[src/rtl/pulse_kernel_rom.sv]
// pulse_kernel_rom
// Turns two asynchronous push-button levels into single-cycle pulses for
// brightness up/down, and serves two constant binomial (Gaussian) blur
// kernels, 11x11 and 5x5, through registered read ports.

module pulse_kernel_rom #(
  parameter bit KEY_ACTIVE_LOW = 1'b1
) (
  input  logic        i_clk,
  input  logic        i_rst,
  input  logic        i_key_inc,
  input  logic        i_key_dec,
  output logic        o_inc_pulse,
  output logic        o_dec_pulse,
  input  logic        i_rd_en11,
  input  logic [6:0]  i_addr11,
  output logic [15:0] o_data11,
  input  logic        i_rd_en5,
  input  logic [4:0]  i_addr5,
  output logic [7:0]  o_data5
);

  // Row 10 of Pascal's triangle: one axis of the 11x11 kernel.
  function automatic int binom11(input int k);
    case (k)
      0, 10:   binom11 = 1;
      1, 9:    binom11 = 10;
      2, 8:    binom11 = 45;
      3, 7:    binom11 = 120;
      4, 6:    binom11 = 210;
      5:       binom11 = 252;
      default: binom11 = 0;
    endcase
  endfunction

  // Row 4 of Pascal's triangle: one axis of the 5x5 kernel.
  function automatic int gauss5(input int k);
    case (k)
      0, 4:    gauss5 = 1;
      1, 3:    gauss5 = 4;
      2:       gauss5 = 6;
      default: gauss5 = 0;
    endcase
  endfunction

  logic w_inc_act;
  logic w_dec_act;
  logic r_inc_s1, r_inc_s2, r_inc_prev;
  logic r_dec_s1, r_dec_s2, r_dec_prev;

  // Polarity is folded in before synchronisation so every flop holds "pressed".
  assign w_inc_act = i_key_inc ^ KEY_ACTIVE_LOW;
  assign w_dec_act = i_key_dec ^ KEY_ACTIVE_LOW;

  // Two-flop synchroniser plus a history flop for each key channel.
  always_ff @(posedge i_clk) begin
    if (i_rst) begin
      r_inc_s1   <= 1'b0;
      r_inc_s2   <= 1'b0;
      r_inc_prev <= 1'b0;
      r_dec_s1   <= 1'b0;
      r_dec_s2   <= 1'b0;
      r_dec_prev <= 1'b0;
    end else begin
      r_inc_s1   <= w_inc_act;
      r_inc_s2   <= r_inc_s1;
      r_inc_prev <= r_inc_s2;
      r_dec_s1   <= w_dec_act;
      r_dec_s2   <= r_dec_s1;
      r_dec_prev <= r_dec_s2;
    end
  end

  // Rising edge of the synchronised level; release edges are ignored.
  assign o_inc_pulse = r_inc_s2 & ~r_inc_prev;
  assign o_dec_pulse = r_dec_s2 & ~r_dec_prev;

  // Tables are padded to the full address space with zeros so that
  // out-of-range addresses read 0 without a separate range compare.
  logic [15:0] w_rom11 [0:127];
  logic [7:0]  w_rom5  [0:31];

  for (genvar gi = 0; gi < 128; gi++) begin : g_rom11
    if (gi < 121) begin : g_used
      assign w_rom11[gi] = 16'(binom11(gi / 11) * binom11(gi % 11));
    end else begin : g_pad
      assign w_rom11[gi] = 16'd0;
    end
  end

  for (genvar gj = 0; gj < 32; gj++) begin : g_rom5
    if (gj < 25) begin : g_used
      assign w_rom5[gj] = 8'(gauss5(gj / 5) * gauss5(gj % 5));
    end else begin : g_pad
      assign w_rom5[gj] = 8'd0;
    end
  end

  // Registered 11x11 read; reset wins over a pending read, idle holds.
  always_ff @(posedge i_clk) begin
    if (i_rst) begin
      o_data11 <= 16'd0;
    end else if (i_rd_en11) begin
      o_data11 <= w_rom11[i_addr11];
    end
  end

  // Registered 5x5 read; reset wins over a pending read, idle holds.
  always_ff @(posedge i_clk) begin
    if (i_rst) begin
      o_data5 <= 8'd0;
    end else if (i_rd_en5) begin
      o_data5 <= w_rom5[i_addr5];
    end
  end

endmodule

[config.mk]
export PLATFORM = ihp-sg13g2
export DESIGN_NAME = pulse_kernel_rom
export DESIGN_NICKNAME = d
export VERILOG_FILES = /design/src/rtl/pulse_kernel_rom.sv
export SDC_FILE = /design/constraint.sdc
export NUM_CORES = 1
export LEC_CHECK = 0
export ABC_AREA = 1
export ABC_CLOCK_PERIOD_IN_PS = 900
export BUFFER_PORTS_ARGS = -buffer_cell sg13g2_buf_2
export CORE_MARGIN = 35
export CORE_UTILIZATION = 45
export CTS_CLUSTER_SIZE = 8
export DETAILED_ROUTE_END_ITERATION = 8
export GPL_TIMING_DRIVEN = 0
export PLACE_DENSITY = 0.66
export SYNTH_ARGS = -nofsm -noshare
export SYNTH_HDL_FRONTEND = slang
export SYNTH_SLANG_ARGS = --single-unit
[constraint.sdc]
create_clock -name i_clk -period 0.9 [get_ports i_clk]
set_input_delay 0.18 -clock i_clk [delete_from_list [all_inputs] [get_ports i_clk]]
set_output_delay 0.18 -clock i_clk [all_outputs]
set_load 0.005 [all_outputs]
==> reports/results.ini, run 1 <==
[global_routing]
grt_remaining_overflow = 0
grt_pass1_vias = 4232
grt_max_degree = 9
grt_pass1_wl_um = 28900
track_usage = 0.0739
antenna_found_initial = 0

[min_path]
timing.hold.worst.class = input port to flip-flop
min-delay-start = i_key_dec

[setup_path]
timing.rr.start = o_data11[0]
arrival_ns = 1.12
start_kind = input port
worstSetupPathType = input port to flip-flop
cp_max_fo = 3
cp.required_ns = 0.97
critPathCaptureType = flip-flop
critPathLaunch = i_addr11[1]

[power]
p_leak_nw = 335
clkPwrFrac = 0.133
p_int_mw = 2.49
vdd_drop_max_uv = 9520
power_frac_comb = 0.355
power_density_nw_per_um2 = 430
finalPower_mw = 3.48
power.share.switching = 0.284
p_switching_mw = 0.986
seq_power_share = 0.512

[route]
detail-route-antenna-nets = 0
wl_per_cell_um = 29.0
wirelength_um = 19900
firstDrtPassIters = 5
vias = 4527
drc = 0
routed_via_density = 6.58
drtIter0Drc = 400

[synthesis]
yosys.area.top_type = dfrbpq_1
ys_seq_area_frac = 0.235
yosysWarnings = 1
synthTopCellsByArea = dfrbpq_1 (23%), nand2_1 (12%), a21oi_1 (9.6%)
avgSynthCellArea_um2 = 11.1
synth_area_um2 = 5850
ys.flop_type = dfrbpq_1
syn_inst = 526
yosysTopAreaCellShare = 0.235
synth_seq_cells = 28
yosysUniqueCellTypes = 35

[die]
start_util = 0.469
row_count = 29
taps = 0
core_um2 = 12500
floorplan.die_area_um2 = 33800
die_h_um = 184
ios = 44
die_x_um = 184

[sta]
fin_crit_sh = 1.16
timing.setup.tns_ns = -1.76
worst_slew_pin_slew_ns = 0.234
finalCriticalPeriod_ns = 1.05
max_freq_mhz = 955
setup_viol = 16
rsz0062_at_grt = yes
layout_setup_ws_ns = -0.147
drv_slew = 0
skew_ns = 0.000152
drv_fanout = 0
hold_ws_ns = 0.0931
finalHoldViolations = 0
relSlewSlack = 0.907

[clock_tree]
clkSinkCount = 28
htree_levels = 2
cts_root_buf = buf_4
cts_tree = done
insertion_delay_ns = 0.19
clock_path_buffers = 2
cts_buffers = 5
path_clk_slew_ns = 0.05

[outcome]
outcome = complete, but fails checks
violations = setup timing

[flow_run]
cap_violations = 0

[cells_and_area]
fin_cells = 688
multi_input_area_um2 = 3930
regArea_um2 = 1370
nNetsFinal = 708
area_growth_pct = 38.2
drive_gt1_frac = 0.330
fillers = 672
diodes = 0

[place]
io_buffers = 37
gp_congestion = 0.551
dp.cells = 613
dp_hpwl_um = 14700

==> logic make-up after synthesis <==
kind of cell / after synthesis / synth area share
simple gates: 287 / 0.413
compound gates: 131 / 0.209
buf+inv: 76 / 0.136
flops: 28 / 0.235
xor+xnor: 2 / 0.00497
other cells: 2 / 0.00248
==> per-layer routing <==
layer	global-route usage	wire length, um	share of wire	vias up
Metal5	0.00155	370	0.019	-
Metal4	0.00954	2800	0.14	49
Metal3	0.118	8370	0.42	461
Metal2	0.173	8400	0.42	1961
Metal1	-	-	-	2056
==> final cells by class <==
cell class / instances / area share
clock buffer: 5 / 0.00898
sequential: 28 / 0.170
timing repair buffer: 130 / 0.197
tie: 30 / 0.0269
multi-input combinational: 420 / 0.486
buffer: 25 / 0.0658
inverter: 50 / 0.0456
==> cell usage after synthesis, types with 5 or more instances <==
cell type / number
o21ai_1: 59
inv_2: 8
nand2_2: 24
buf_1: 7
nand2_1: 94
nand3_1: 45
nor3_1: 17
buf_2: 5
dfrbpq_1: 28
a22oi_1: 6
nor2b_1: 5
inv_4: 6
nor2_1: 72
buf_8: 10
a21oi_1: 62
inv_1: 34
nor2_2: 18
==> power groups by stage <==
stage / combinational [mW] / sequential [mW] / clock, mW
5_1_grt: 1.30 / 1.78 / 0.537
4_1_cts: 1.12 / 1.78 / 0.491
3_5_place_dp: 0.916 / 1.80 / 0
3_3_place_gp: 0.899 / 1.80 / 0
6_report: 1.23 / 1.78 / 0.463
2_1_floorplan: 0.611 / 1.80 / 0
==> state kept, by name, summed over array words and instances (netlist names) <==
register,cells
o_data11,16
o_data5,6
r_inc_s2,1
r_inc_prev,1
r_dec_s2,1
r_dec_prev,1
r_inc_s1,1
r_dec_s1,1
==> cells in the final DEF (no fill, tap or decap), types with 2 or more instances in the layout <==
cell | synthesis | routed
inv_2 | 8 | 14
nor2_2 | 18 | 32
buf_4 | 2 | 10
dfrbpq_1 | 28 | 28
buf_1 | 7 | 60
nor3_2 | 2 | 8
a21oi_2 | 2 | 14
tielo | 1 | 2
nor2_1 | 72 | 58
tiehi | 1 | 28
buf_8 | 10 | 25
a21oi_1 | 62 | 50
nand3_1 | 45 | 45
buf_2 | 5 | 53
nor4_2 | 0 | 2
inv_8 | 2 | 3
nand2b_1 | 2 | 2
o21ai_1 | 59 | 59
nor2b_1 | 5 | 5
nand3b_1 | 2 | 2
inv_4 | 6 | 6
nand2_1 | 94 | 71
inv_1 | 34 | 27
a22oi_1 | 6 | 6
nor3_1 | 17 | 11
buf_16 | 2 | 12
nand2_2 | 24 | 47
==> timing repair <==
action / in CTS / in global routing
pin swaps: 58 / 36
setup endpoints to repair: 16 / 16
setup buffers: 62 / 10
hold buffers: 0 / 0
gates resized for setup: 94 / 39
==> metrics by stage <==
step           area, um2   util  setup slack [ns]
3_5_place_dp        6680  0.536            -0.687
4_1_cts             7820  0.627           -0.0886
2_1_floorplan       6190      -           -0.0518
6_report            8080  0.648            -0.147
3_3_place_gp        6520  0.523            -0.463
5_1_grt             8080  0.648            -0.185
==> path summary, 6_finish.rpt <==
path                  to  slack, ns  cells past startpoint
max          o_data11[6]      -0.15                     12
min             r_dec_s1       0.09                      2
max reg2reg  o_data11[0]       0.44                      2
min reg2reg     r_dec_s2       0.26                      1
==> critical path, stage by stage <==
cell     delay [ns]
buf_16         0.06
buf_16         0.07
buf_8          0.07
nor2_2         0.08
buf_2          0.11
nand2_2        0.08
nand2_2        0.08
nor3_2         0.07
nor2_1         0.07
nand2_1        0.06
o21ai_1        0.11
a21oi_1        0.09
Power figures use the tool's default switching activity.
==> inputs of run 2 (changes only) <==
- ABC_AREA: 1 -> default
- PLACE_DENSITY: 0.66 -> default
- PLACE_DENSITY_LB_ADDON: default -> 0.08
- SLEW_MARGIN: default -> 40
==> run 2 against run 1 <==
  * The flow still finishes with violations (setup timing)
  * Core utilization increased by 11 points
  * Clock-buffer cell count unchanged
  * Cell area increased by 35%
  * Non-clock buffer count increased by 78
  * Hold slack got worse by 0.0057 ns
  * Critical endpoint is now o_data11[7]
  * Largest power group is now combinational cells
  * Highest routed layer unchanged
==> reports/results.ini, run 2 <==
[outcome]
outcome = complete, but fails checks
violations = setup timing

[cells_and_area]
final_common_cell = o21ai_1
area_growth_pct = 59.5
postLayoutCoreUtil = 0.756
final_cell_mix = o21ai_1 (76), buf_1 (66), buf_2 (66)
regMostFlops = o_data11
reg_top3 = o_data11 x16, o_data5 x6
drive_gt1_frac = 0.336
nNetsFinal = 797
largest_register_ffs = 16
fin_cells = 777
final_area_um2 = 10900
diodes = 0

[sta]
setup_viol = 16
hold_ws_ns = 0.0874
fin_crit_sh = 1.50
layout_setup_ws_ns = -0.448
skew_ns = 0.000821
finalHoldViolations = 0
worst_slew_pin_slew_ns = 0.307
finalCriticalPeriod_ns = 1.35
drv_slew = 0
relSlewSlack = 0.878
timing.setup.tns_ns = -4.51
rsz0062_at_grt = yes
max_freq_mhz = 742
drv_fanout = 0

[power]
power_frac_comb = 0.473
p_switching_mw = 1.32
power_density_nw_per_um2 = 392
clkPwrFrac = 0.111
vdd_drop_max_uv = 7880
seq_power_share = 0.416
finalPower_mw = 4.27
p_int_mw = 2.95
power.share.switching = 0.308
p_leak_nw = 358

[global_routing]
grt_max_degree = 9
grt_remaining_overflow = 0
antenna_found_initial = 0
grt_pass1_vias = 5453
grt_pass1_wl_um = 41300
track_usage = 0.0994

[clock_tree]
cts_buffers = 5
htree_levels = 2
insertion_delay_ns = 0.20
cts_tree = done
clkSinkCount = 28
path_clk_slew_ns = 0.05
cts_root_buf = buf_4
clock_path_buffers = 2

[synthesis]
synthTopCellsByArea = dfrbpq_1 (20%), o21ai_1 (10%), a21oi_1 (8.6%)
synth_area_um2 = 6830
yosys.area.top_type = dfrbpq_1
ys.flop_type = dfrbpq_1
yosysWarnings = 1
avgSynthCellArea_um2 = 11.8
netlist_top_cells_count = o21ai_1 (76), a21oi_1 (65), nor2_1 (54), nand2_1 (43), nand2b_1 (31)
yosys.cell_count.top_type = o21ai_1
yosysUniqueCellTypes = 36
yosysTopAreaCellShare = 0.201
syn_inst = 578
synth_seq_cells = 28
ys_seq_area_frac = 0.201

[setup_path]
worstSetupPathType = input port to flip-flop
cp_slowest_stage_delay_ns = 0.21
critical_path.slowest_cell = a221oi_1
cp_max_fo = 8
crit_path_cell_trace = buf_16 > buf_16 > buf_4 > buf_8 > nor2_2 > a221oi_1 > a21oi_1 > nor4_2 > a221oi_1 > a21o_1
cp.required_ns = 0.99
start_kind = input port
critPathCaptureType = flip-flop
arrival_ns = 1.43

[die]
core_um2 = 14400
floorplan.die_area_um2 = 37300
die_h_um = 193
ios = 44
die_x_um = 193
row_count = 31
taps = 0
start_util = 0.474

[route]
drc = 0
wirelength_um = 32800
vias = 6317
firstDrtPassIters = 6
routed_via_density = 8.13
drtIter0Drc = 1190
detail-route-antenna-nets = 0
wl_per_cell_um = 42.2

[place]
dp_hpwl_um = 19400
place_ws_ns = -0.999
dpl_cell_area_um2 = 7890
gp_congestion = 0.615
dp.cells = 690
io_buffers = 30

[flow_run]
cap_violations = 0

[min_path]
timing.hold.worst.class = input port to flip-flop

[run 2: cell types whose count changed after synthesis, moves of 17 or more]
cell      previous run  this run
nand2_1             94        43
inv_1               34         5
nand2b_1             2        31
nand2_2             24         4
a221oi_1             1        19
buf_2                5        23
nand3_1             45        27
nor2_1              72        54
nor2b_1              5        22
o21ai_1             59        76
[run 2: worst max-delay path, delay by kind of cell]
kind | cells | cell delay, ns
buffers and inverters | 4 | 0.31
AO/OA/AOI/OAI | 4 | 0.69
AND/OR/NAND/NOR | 2 | 0.24
[run 2: cells by family (layout without fill, tap and decap cells)]
group	Yosys count	after routing	share of synthesized area
buf+inv	76	247	0.132
xor+xnor	12	12	0.0255
simple gates	264	264	0.347
mux	5	5	0.0133
other cells	2	30	0.00213
flops	28	28	0.201
compound gates	191	191	0.280
[run 2: routing by layer]
layer | GRT usage | vias up | routed length, um
Metal5 | 0.00473 | - | 1940
Metal2 | 0.211 | 2667 | 11400
Metal4 | 0.0395 | 275 | 7660
Metal1 | - | 2426 | -
Metal3 | 0.152 | 949 | 11800
[run 2: final cells by class]
type / instances / area [um2]
plain buffers: 65 / 1420
clock buffers: 5 / 72.6
fillers: 555 / 3510
inverters: 9 / 94.3
multi-input cells: 472 / 4870
flip-flops and latches: 28 / 1370
tie cells: 30 / 218
repair buffers: 168 / 2840
[run 2: path summary, 6_finish.rpt]
kind                    start          end  slack (ns)  depth (start not counted)
setup / recovery  i_addr11[5]  o_data11[7]       -0.45                         10
hold / removal      i_key_inc     r_inc_s1        0.09                          2
setup reg to reg  o_data11[6]  o_data11[6]        0.38                          2
hold reg to reg      r_inc_s1     r_inc_s2        0.27                          1
[run 2: power by group through the flow]
stage,registers [mW],logic [mW],clock network (mW)
finish,1.78,2.02,0.473
global route,1.78,2.05,0.522
CTS,1.78,1.67,0.479
detailed placement,1.80,1.20,0
global placement,1.80,1.14,0
floorplan,1.80,0.803,0
[run 2: timing repair]
action	in CTS	in global routing
setup buffers	60	29
pin swaps	59	61
resized for setup	227	60
setup endpoints to repair	17	18
hold buffers	0	0
endpoints found under the hold margin	0	0
==> inputs of run 3 (changes only) <==
- CTS_BUF_LIST: default -> sg13g2_buf_8
- SKIP_LAST_GASP: default -> 1
==> run 3 against run 2 <==
  * Critical endpoint unchanged
  * Clock-buffer cell count unchanged
  * Total power is 4.6% higher
  * Die area unchanged
  * Setup slack worse by 0.033 ns
  * The flow still finishes with violations (setup timing)
  * Largest power group unchanged
  * Highest routed layer unchanged
==> reports/results.ini, run 3 (same netlist as run 2, synthesis figures left out) <==
[setup_path]
arrival_ns = 1.41
cp_slowest_stage_delay_ns = 0.23
timing.rr.start = o_data11[3]
cp.required_ns = 0.93
path_depth = 11
critPathCaptureType = flip-flop
worstSetupPathType = input port to flip-flop
start_kind = input port
r2r_cells = 2
crit_top_cell = buf_16
worst_r2r_endpoint = o_data11[3]
crit_path_cell_trace = buf_16 > buf_16 > buf_16 > buf_16 > buf_4 > nor2b_2 > a221oi_1 > a21oi_1 > nor4_1 > a221oi_1 > a21o_1
cp-endpoint = o_data11[7]
r2r_setup_slack_ns = 0.36
crit_buf_inv = 5
crit_family = compound AO/OA/AOI/OAI gates
cp_max_fo = 6
critPathLaunch = i_addr11[1]
critical_path.slowest_cell = a221oi_1

[sta]
finalCriticalPeriod_ns = 1.38
setup_viol = 16
relSlewSlack = 0.872
max_freq_mhz = 724
finalHoldViolations = 0
worst_slew_pin_slew_ns = 0.322
rsz0062_at_grt = yes
layout_setup_ws_ns = -0.481
drv_slew = 0
hold_ws_ns = 0.144
skew_ns = 0.00329
drv_fanout = 0
fin_crit_sh = 1.53

[place]
io_buffers = 30
dpl_cell_area_um2 = 7890
dp_hpwl_um = 19400
dp.cells = 690
gp_congestion = 0.615

[outcome]
outcome = complete, but fails checks
violations = setup timing

[die]
floorplan.die_area_um2 = 37300
die_x_um = 193
taps = 0
die_h_um = 193
start_util = 0.474
ios = 44
row_count = 31
core_um2 = 14400

[global_routing]
grt_pass1_wl_um = 42100
grt_max_degree = 9
grt_pass1_vias = 5592
antenna_found_initial = 0
grt_remaining_overflow = 0
track_usage = 0.101

[clock_tree]
htree_levels = 2
cts_buffers = 5
insertion_delay_ns = 0.15
path_clk_slew_ns = 0.03
cts_root_buf = buf_8
cts_tree = done
clkSinkCount = 28
cts_hold_buf = 0
clock_path_buffers = 2

[route]
drc = 0
firstDrtPassIters = 6
wl_per_cell_um = 42.3
routed_via_density = 8.28
wirelength_um = 32800
detail-route-antenna-nets = 0
vias = 6418
drtIter0Drc = 1139

[power]
vdd_drop_max_uv = 8820
power_density_nw_per_um2 = 416
p_leak_nw = 358

[cells_and_area]
reg_top3 = o_data11 x16, o_data5 x6
drive_gt1_frac = 0.319
diodes = 0
fin_cells = 775
final_area_um2 = 10700
final_common_cell = o21ai_1
area_growth_pct = 57.1
regMostFlops = o_data11
final_cell_mix = o21ai_1 (76), buf_1 (72), buf_2 (59)
fillers = 599
largest_register_ffs = 16
nNetsFinal = 795

[min_path]
min-delay-start = i_key_inc
timing.hold.worst.class = input port to flip-flop
hold_path_depth = 2

[flow_run]
cap_violations = 0

==> run 3: cell count changes in the layout (fill, tap and decap cells not counted), moves of 3 or more <==
cell,delta
buf_8,+6
buf_2,-7
a21oi_1,+5
buf_16,-4
a21oi_2,-5
buf_4,-3
buf_1,+6
==> run 3: metal layers <==
| layer | up-vias | share of wire | GRT usage | wire length (um) |
|---|---|---|---|---|
| Metal4 | 336 | 0.23 | 0.0402 | 7630 |
| Metal2 | 2698 | 0.34 | 0.216 | 11300 |
| Metal5 | - | 0.067 | 0.00776 | 2200 |
| Metal1 | 2421 | - | - | - |
| Metal3 | 963 | 0.36 | 0.151 | 11700 |
==> run 3: power by group <==
part | internal, mW | total, mW | switching, mW
Combinational | 0.957 | 1.98 | 1.02
Sequential | 1.77 | 1.78 | 0.0191
Clock | 0.411 | 0.705 | 0.294
Total | 3.13 | 4.47 | 1.33
==> run 3: final cells by class <==
| type | count | area (um2) | share of cell area |
|---|---|---|---|
| Clock buffer | 5 | 118 | 0.0110 |
| Tie cell | 30 | 218 | 0.0203 |
| Inverter | 9 | 83.5 | 0.00778 |
| Sequential cell | 28 | 1370 | 0.128 |
| Buffer | 62 | 1460 | 0.136 |
| Multi-Input combinational cell | 472 | 4830 | 0.450 |
| Timing Repair Buffer | 169 | 2650 | 0.247 |
==> run 3: worst reg2reg max path, delay by kind of cell (launching register included) <==
kind	cells	stage delay (ns)
AO/OA/AOI/OAI	1	0.10
flip-flops	1	0.19
AND/OR/NAND/NOR	1	0.12
==> run 3: worst min-delay path by stage <==
stage	end	slack [ns]
after floorplan	r_dec_s1	0.24
after global placement	r_inc_s2	0.25
after detailed placement	r_inc_s2	0.25
after CTS	r_inc_s1	0.14
after global routing	r_inc_s1	0.14
final	r_inc_s1	0.14
==> run 3: through the flow <==
| step | power, mW | util | setup WS, ns | TNS, ns |
|---|---|---|---|---|
| after floorplan | 2.60 | - | -0.124 | -1.17 |
| after global placement | 2.94 | 0.520 | -0.564 | -6.52 |
| after detailed placement | 3.00 | 0.548 | -0.999 | -15.04 |
| after CTS | 4.17 | 0.710 | -0.300 | -3.61 |
| after global routing | 4.55 | 0.745 | -0.445 | -5.58 |
| final | 4.47 | 0.745 | -0.481 | -5.29 |
==> run 3: what timing repair did <==
item,in CTS,in global routing
pin swaps,61,53
setup endpoints to repair,19,21
setup buffers,65,23
resized for setup,224,45
hold endpoints to repair,0,0
